===== config.mk =====
export PLATFORM = ihp-sg13g2
export DESIGN_NAME = sample_buffer
export DESIGN_NICKNAME = d
export VERILOG_FILES = /design/src/rtl/sample_buffer.sv
export SDC_FILE = /design/constraint.sdc
export NUM_CORES = 2
export LEC_CHECK = 0
export BUFFER_PORTS_ARGS = -buffer_cell sg13g2_buf_2
export CORE_ASPECT_RATIO = 0.9
export CORE_MARGIN = 20
export CORE_UTILIZATION = 62
export DETAILED_ROUTE_END_ITERATION = 7
export PLACE_DENSITY = 0.83
export SLEW_MARGIN = 25
export SYNTH_ARGS = -nofsm -noshare
export SYNTH_HDL_FRONTEND = slang
export SYNTH_SLANG_ARGS = --single-unit

===== constraint.sdc =====
create_clock -name clock_i -period 1.7 [get_ports clock_i]
set_clock_uncertainty 0.05 [all_clocks]
set_input_delay 0.17 -clock clock_i [delete_from_list [all_inputs] [get_ports clock_i]]
set_output_delay 0.17 -clock clock_i [all_outputs]
set_load 0.02 [all_outputs]

===== src/rtl/sample_buffer.sv =====
// sample_buffer: 32-bit sample FIFO with capture FSM, pop-edge detection and drop accounting.
// Optional macro SAMPLER_PHASE_TAG_EN stores phase-change markers inline with the samples.
//
// state   | meaning
// IDLE    | capture disabled, samples ignored, pops still drain the FIFO
// CAPTURE | capture enabled, valid samples are written
// FULL    | count == DEPTH, incoming samples/markers are dropped and counted
module sample_buffer #(
  parameter int DEPTH  = 64,
  parameter int ADDR_W = 6
) (
  input  logic        clock_i,
  input  logic        reset_i,
  input  logic [31:0] comm_i,
  input  logic [31:0] phase_i,
  input  logic        sample_valid_i,
  input  logic [31:0] sample_i,
  output logic [31:0] status_o,
  output logic [31:0] data_o,
  output logic        full_o
);

  typedef enum logic [1:0] {IDLE = 2'd0, CAPTURE = 2'd1, FULL = 2'd2} state_t;

  localparam logic [ADDR_W:0] CNT_FULL = (ADDR_W+1)'(DEPTH);

  logic [31:0]     mem [DEPTH];

  state_t          state_q, state_d;
  logic [ADDR_W-1:0] wr_ptr_q, wr_ptr_d, rd_ptr_q, rd_ptr_d;
  logic [ADDR_W:0] count_q, count_d;
  logic [7:0]      drop_q, drop_d;
  logic            ovf_q, ovf_d;
  logic            pop_prev_q;
  logic [31:0]     status_q, status_d;
  logic [31:0]     data_q, data_d;
  logic            full_q, full_d;

  logic            clear, cap_en, pop_edge, marker;
  logic            fifo_empty, fifo_full, wr_en, pop_en;
  logic [1:0]      drop_n;
  logic [8:0]      drop_sum;
  logic [31:0]     wr_data;
  logic            unused_bits;

  assign unused_bits = ^{comm_i[31:24], comm_i[20:0], phase_i};

  always_comb begin
    clear      = comm_i[23];
    cap_en     = comm_i[21];
    pop_edge   = comm_i[22] & ~pop_prev_q;
    fifo_empty = (count_q == '0);
    fifo_full  = (count_q == CNT_FULL);
`ifdef SAMPLER_PHASE_TAG_EN
    marker  = phase_i[31];
    wr_data = marker ? {1'b1, phase_i[30:0]} : {1'b0, sample_i[30:0]};
`else
    marker  = 1'b0;
    wr_data = sample_i;
`endif

    wr_en  = !clear && (state_q == CAPTURE) && (sample_valid_i || marker) && !fifo_full;
    pop_en = !clear && pop_edge && !fifo_empty;

    // A marker displaces a same-cycle sample; in FULL everything arriving is lost.
    drop_n = 2'd0;
    if (state_q == FULL)
      drop_n = {1'b0, sample_valid_i} + {1'b0, marker};
    else if (state_q == CAPTURE && marker && sample_valid_i)
      drop_n = 2'd1;

    drop_sum = {1'b0, drop_q} + {7'b0, drop_n};

    wr_ptr_d = wr_ptr_q;
    rd_ptr_d = rd_ptr_q;
    count_d  = count_q;
    drop_d   = drop_q;
    ovf_d    = ovf_q;
    state_d  = state_q;

    if (clear) begin
      wr_ptr_d = '0;
      rd_ptr_d = '0;
      count_d  = '0;
      drop_d   = '0;
      ovf_d    = 1'b0;
      state_d  = cap_en ? CAPTURE : IDLE;
    end else begin
      if (wr_en) wr_ptr_d = wr_ptr_q + 1'b1;
      if (pop_en) rd_ptr_d = rd_ptr_q + 1'b1;
      if (wr_en && !pop_en)      count_d = count_q + 1'b1;
      else if (pop_en && !wr_en) count_d = count_q - 1'b1;
      drop_d = drop_sum[8] ? 8'hFF : drop_sum[7:0];
      ovf_d  = ovf_q | (drop_n != 2'd0);

      // CAPTURE is only ever entered with room left, so writes never overrun.
      unique case (state_q)
        IDLE:    if (cap_en) state_d = (count_d == CNT_FULL) ? FULL : CAPTURE;
        CAPTURE: if (count_d == CNT_FULL) state_d = FULL;
                 else if (!cap_en)        state_d = IDLE;
        FULL:    if (pop_en) state_d = cap_en ? CAPTURE : IDLE;
        default: state_d = IDLE;
      endcase
    end

    data_d   = fifo_empty ? 32'h0 : mem[rd_ptr_q];
    status_d = {state_q, ovf_q, 5'b0, drop_q, {(15-ADDR_W){1'b0}}, count_q};
    full_d   = (count_d == CNT_FULL);
  end

  always_ff @(posedge clock_i) begin
    if (wr_en) mem[wr_ptr_q] <= wr_data;
  end

  always_ff @(posedge clock_i) begin
    if (!reset_i) begin
      state_q    <= IDLE;
      wr_ptr_q   <= '0;
      rd_ptr_q   <= '0;
      count_q    <= '0;
      drop_q     <= '0;
      ovf_q      <= 1'b0;
      pop_prev_q <= 1'b0;
      status_q   <= '0;
      data_q     <= '0;
      full_q     <= 1'b0;
    end else begin
      state_q    <= state_d;
      wr_ptr_q   <= wr_ptr_d;
      rd_ptr_q   <= rd_ptr_d;
      count_q    <= count_d;
      drop_q     <= drop_d;
      ovf_q      <= ovf_d;
      pop_prev_q <= comm_i[22];
      status_q   <= status_d;
      data_q     <= data_d;
      full_q     <= full_d;
    end
  end

  assign status_o = status_q;
  assign data_o   = data_q;
  assign full_o   = full_q;

endmodule


==> load_flow_metrics.sql <==
INSERT INTO impl_metrics (metric_group, metric, value, unit) VALUES
('grt', 'via_count_of_the_first_global_routing_pass', '63300', ''),
('sta', 'final_critical_path_setup_slack', '-0.170', 'ns'),
('yosys', 'synthCells', '6049', ''),
('yosys', 'synthesis.area_per_instance', '30.1', 'um^2'),
('die', 'taps', '0', ''),
('sta', 'fanout_violations', '1', ''),
('power', 'power', '119', 'mW'),
('worst_setup_path', 'worstPathRequired', '1.95', 'ns'),
('yosys', 'synth.lib_cells_used.distinct', '41', ''),
('die', 'floorplan.die.height', '554', 'um'),
('worst_setup_path', 'critical_path.reg2reg.startpoint', 'rd_ptr_q[0]', ''),
('worst_setup_path', 'worst_setup_path_start_kind', 'flip-flop', ''),
('yosys', 'yosys_warnings', '1', ''),
('cts', 'clock_sinks', '2130', ''),
('cts', 'cts-root-to-sink-buffers', '4', ''),
('grt', 'grt_first_pass_wirelength', '543', 'mm'),
('placement', 'gpl.final_weighted_congestion', '0.509', ''),
('sta', 'final-setup-viol-count', '206', ''),
('grt', 'maximum_number_of_pins_on_one_net_before_global_route_repair', '17', ''),
('worst_setup_path', 'cp_data_arrival_time', '2.12', 'ns'),
('placement', 'detailed_placement_wirelength_estimate', '266', 'mm'),
('die', 'die_area', '0.338', 'mm^2'),
('yosys', 'sequential_area_share_after_synthesis', '0.574', ''),
('placement', 'setup_slack_placement', '-1.29', 'ns'),
('cts', 'cts_htree_levels', '6', ''),
('detailed_routing', 'detailed_route_via_count', '60700', ''),
('grt', 'grt_remaining_overflow', '0', ''),
('run_status', 'status', 'finished with violations', ''),
('cts', 'tritoncts', 'done', ''),
('cells_and_area', 'fill_cells', '8705', ''),
('sta', 'relative_slew_margins', '0.845', ''),
('worst_setup_path', 'r2r-end', 'data_o[9]', ''),
('yosys', 'ys_dominant_reg_cell', 'sg13g2_dfrbpq_1', ''),
('flow_run', 'max_cap_viol_count', '0', ''),
('worst_setup_path', 'r2r_slack', '-0.17', 'ns'),
('detailed_routing', 'post_route_antenna_net_violation_count', '0', ''),
('grt', 'grt_use_total', '0.139', ''),
('yosys', 'yosysTopAreaCellShare', '0.574', ''),
('cts', 'path_clk_slew', '0.03', 'ns'),
('run_status', 'failed_checks', 'fanout limit, setup timing', ''),
('sta', 'worst_slew_pin_slew', '0.388', 'ns'),
('hold_path', 'critical_hold_path_startpoint', 'drop_q[4]', ''),
('detailed_routing', 'wl_per_cell', '42.1', 'um'),
('power', 'power.density_cell_area', '523', 'mW/mm^2'),
('hold_path', 'min-delay-path-class', 'reg -> reg', ''),
('sta', 'hold_viol', '0', ''),
('cells_and_area', 'final_layout_size_suffix_gt1_frac', '0.159', ''),
('worst_setup_path', 'worstSetupPathType', 'reg -> reg', ''),
('yosys', 'post-synth-top-area-cell', 'sg13g2_dfrbpq_1', ''),
('cts', 'clkLatencyLatePin', '0.46', 'ns'),
('cts', 'cts-buffers-inserted', '348', ''),
('detailed_routing', 'detailedRoute.firstIterationViolations', '4028', ''),
('sta', 'layout_min_cycle_time', '1.87', 'ns'),
('detailed_routing', 'firstDrtPassIters', '5', ''),
('worst_setup_path', 'max_fanout_on_critical_path', '8', ''),
('grt', 'grt_antenna_before_repair', '1', ''),
('detailed_routing', 'postRouteWirelength', '394', 'mm'),
('die', 'num_io_pins', '164', ''),
('yosys', 'ys_ff_latch', '2130', ''),
('detailed_routing', 'routed_via_density', '6.49', ''),
('hold_path', 'depth_of_the_worst_hold_timing_path', '1', ''),
('sta', 'max_freq', '0.535', 'GHz'),
('placement', 'dpl-instance-area', '0.206', 'mm^2'),
('worst_setup_path', 'cp-end-kind', 'flip-flop', ''),
('sta', 'grt_setup_unrepaired', 'true', ''),
('cts', 'clk_root_buf', 'sg13g2_buf_16', ''),
('sta', 'totalNegativeSetupSlack', '-4.34', 'ns'),
('die', 'horizontal_die_dimension', '611', 'um'),
('cells_and_area', 'finalInstanceArea', '0.229', 'mm^2'),
('cells_and_area', 'layout.nets', '9415', ''),
('yosys', 'synth_top_cells_by_area', 'sg13g2_dfrbpq_1 (57%), sg13g2_mux2_1 (20%), sg13g2_mux4_1 (13%), sg13g2_buf_8 (2.0%), sg13g2_buf_16 (1.8%)', '');
state kept, by name, summed over array words and instances (netlist names):
name        cells
mem          2048
data_o         32
status_o       18
drop_q          8
count_q         7
rd_ptr_q        6
wr_ptr_q        6
state_q         2
full_o          1
ovf_q           1
pop_prev_q      1
critical path, stage by stage (launching register included):
cell and delay (ns):
sg13g2_dfrbpq_2 0.20, sg13g2_buf_16 0.08, sg13g2_buf_16 0.08, sg13g2_buf_16 0.09, sg13g2_buf_8 0.08, sg13g2_buf_16 0.08, sg13g2_buf_16 0.08, sg13g2_buf_16 0.08
sg13g2_buf_8 0.07, sg13g2_mux4_1 0.24, sg13g2_mux4_1 0.26, sg13g2_nor2b_2 0.14, sg13g2_a21oi_2 0.05, sg13g2_o21ai_1 0.12
cell usage after synthesis (3+ instances only):
| library cell | n |
|---|---|
| sg13g2_and2_2 | 3 |
| sg13g2_xor2_1 | 10 |
| sg13g2_and3_1 | 4 |
| sg13g2_mux4_1 | 634 |
| sg13g2_mux2_2 | 39 |
| sg13g2_dfrbpq_1 | 2130 |
| sg13g2_inv_1 | 10 |
| sg13g2_or2_1 | 4 |
| sg13g2_buf_8 | 153 |
| sg13g2_buf_4 | 63 |
| sg13g2_buf_1 | 373 |
| sg13g2_nor2_2 | 4 |
| sg13g2_nand2b_1 | 15 |
| sg13g2_o21ai_1 | 44 |
| sg13g2_buf_2 | 98 |
| sg13g2_nor3_1 | 8 |
| sg13g2_a21oi_1 | 55 |
| sg13g2_nand2_1 | 53 |
| sg13g2_a21o_1 | 3 |
| sg13g2_buf_16 | 73 |
| sg13g2_nor2b_1 | 44 |
| sg13g2_xnor2_1 | 11 |
| sg13g2_nand4_1 | 6 |
| sg13g2_nor4_2 | 3 |
| sg13g2_nand3_1 | 19 |
| sg13g2_mux2_1 | 2050 |
| sg13g2_and2_1 | 21 |
| sg13g2_nand2_2 | 18 |
| sg13g2_nor2_1 | 79 |
metrics by stage:
| stage | util | hold WS, ns | instances |
|---|---|---|---|
| global placement | 0.708 | 0.214 | 8808 |
| floorplan | - | 0.204 | 8191 |
| global route | 0.785 | 0.141 | 9348 |
| detailed placement | 0.708 | 0.221 | 8813 |
| finish | 0.785 | 0.245 | 9348 |
| CTS | 0.774 | 0.123 | 9258 |
power by group:
group	switching (mW)	internal (mW)
combinational	1.64	0.704
sequential	0.0821	68.2
clock	16.2	32.7
how the worst max path moves through the flow:
stage / startpoint / to / slack, ns
2_1_floorplan: count_q[2] / mem[16][15] / 0.13
3_3_place_gp: rd_ptr_q[0] / data_o[8] / -0.18
3_5_place_dp: rd_ptr_q[0] / data_o[1] / -1.29
4_1_cts: rd_ptr_q[0] / data_o[14] / -0.12
5_1_grt: rd_ptr_q[0] / data_o[1] / -0.25
6_report: rd_ptr_q[0] / data_o[9] / -0.17
cell families (layout without fill, tap and decap cells):
kind of cell              after synthesis  count (layout)  synth area share
DFF                                  2130            2130             0.574
buffers and inverters                 770            1927            0.0631
AOI/OAI and AO/OA                     108             108           0.00559
muxes                                2723            2723             0.342
and+or+nand+nor                       295             295            0.0143
other                                   2            2144         0.0000798
xor gates and xnor gates               21              21           0.00168
placed cells by master, fill, tap and decap left out, drive strengths merged, types with 3 or more instances in the layout:
| cell | count |
|---|---|
| nor3 | 10 |
| xnor2 | 11 |
| inv | 10 |
| a21oi | 57 |
| mux4 | 634 |
| and3 | 4 |
| mux2 | 2089 |
| nand3 | 19 |
| tielo | 14 |
| dfrbpq | 2130 |
| xor2 | 10 |
| o21ai | 44 |
| buf | 1878 |
| nor2b | 46 |
| dlygate4sd3 | 39 |
| nand4 | 6 |
| nor2 | 83 |
| and2 | 24 |
| nor4 | 5 |
| or2 | 4 |
| nand2b | 15 |
| nand2 | 71 |
| tiehi | 2130 |
| a21o | 3 |
timing repair:
item / CTS / global route
setup endpoints to repair: 464 / 1546
resized for setup: 152 / 261
hold buffers: 39 / 0
setup buffers: 26 / 100
hold endpoints to repair: 179 / 0
pin swaps: 13 / 30
cell type report:
type / count / area (um^2) / area share
tie: 2144 / 15600 / 0.0681
sequential: 2130 / 104000 / 0.457
clock buffer: 382 / 17300 / 0.0758
multi-input combinational: 3147 / 66500 / 0.291
timing repair buffer: 1535 / 24700 / 0.108
inverter: 10 / 54.4 / 0.000238
routing by layer:
layer   track usage  wire length [um]  vias to the layer above
Metal1            -                 -                    29100
Metal2        0.337            208000                    29700
Metal3        0.221            167000                     1850
Metal4      0.00870             18400                       20
Metal5    0.0000199               268                        -
No activity file was read; power rests on OpenSTA's default activity.
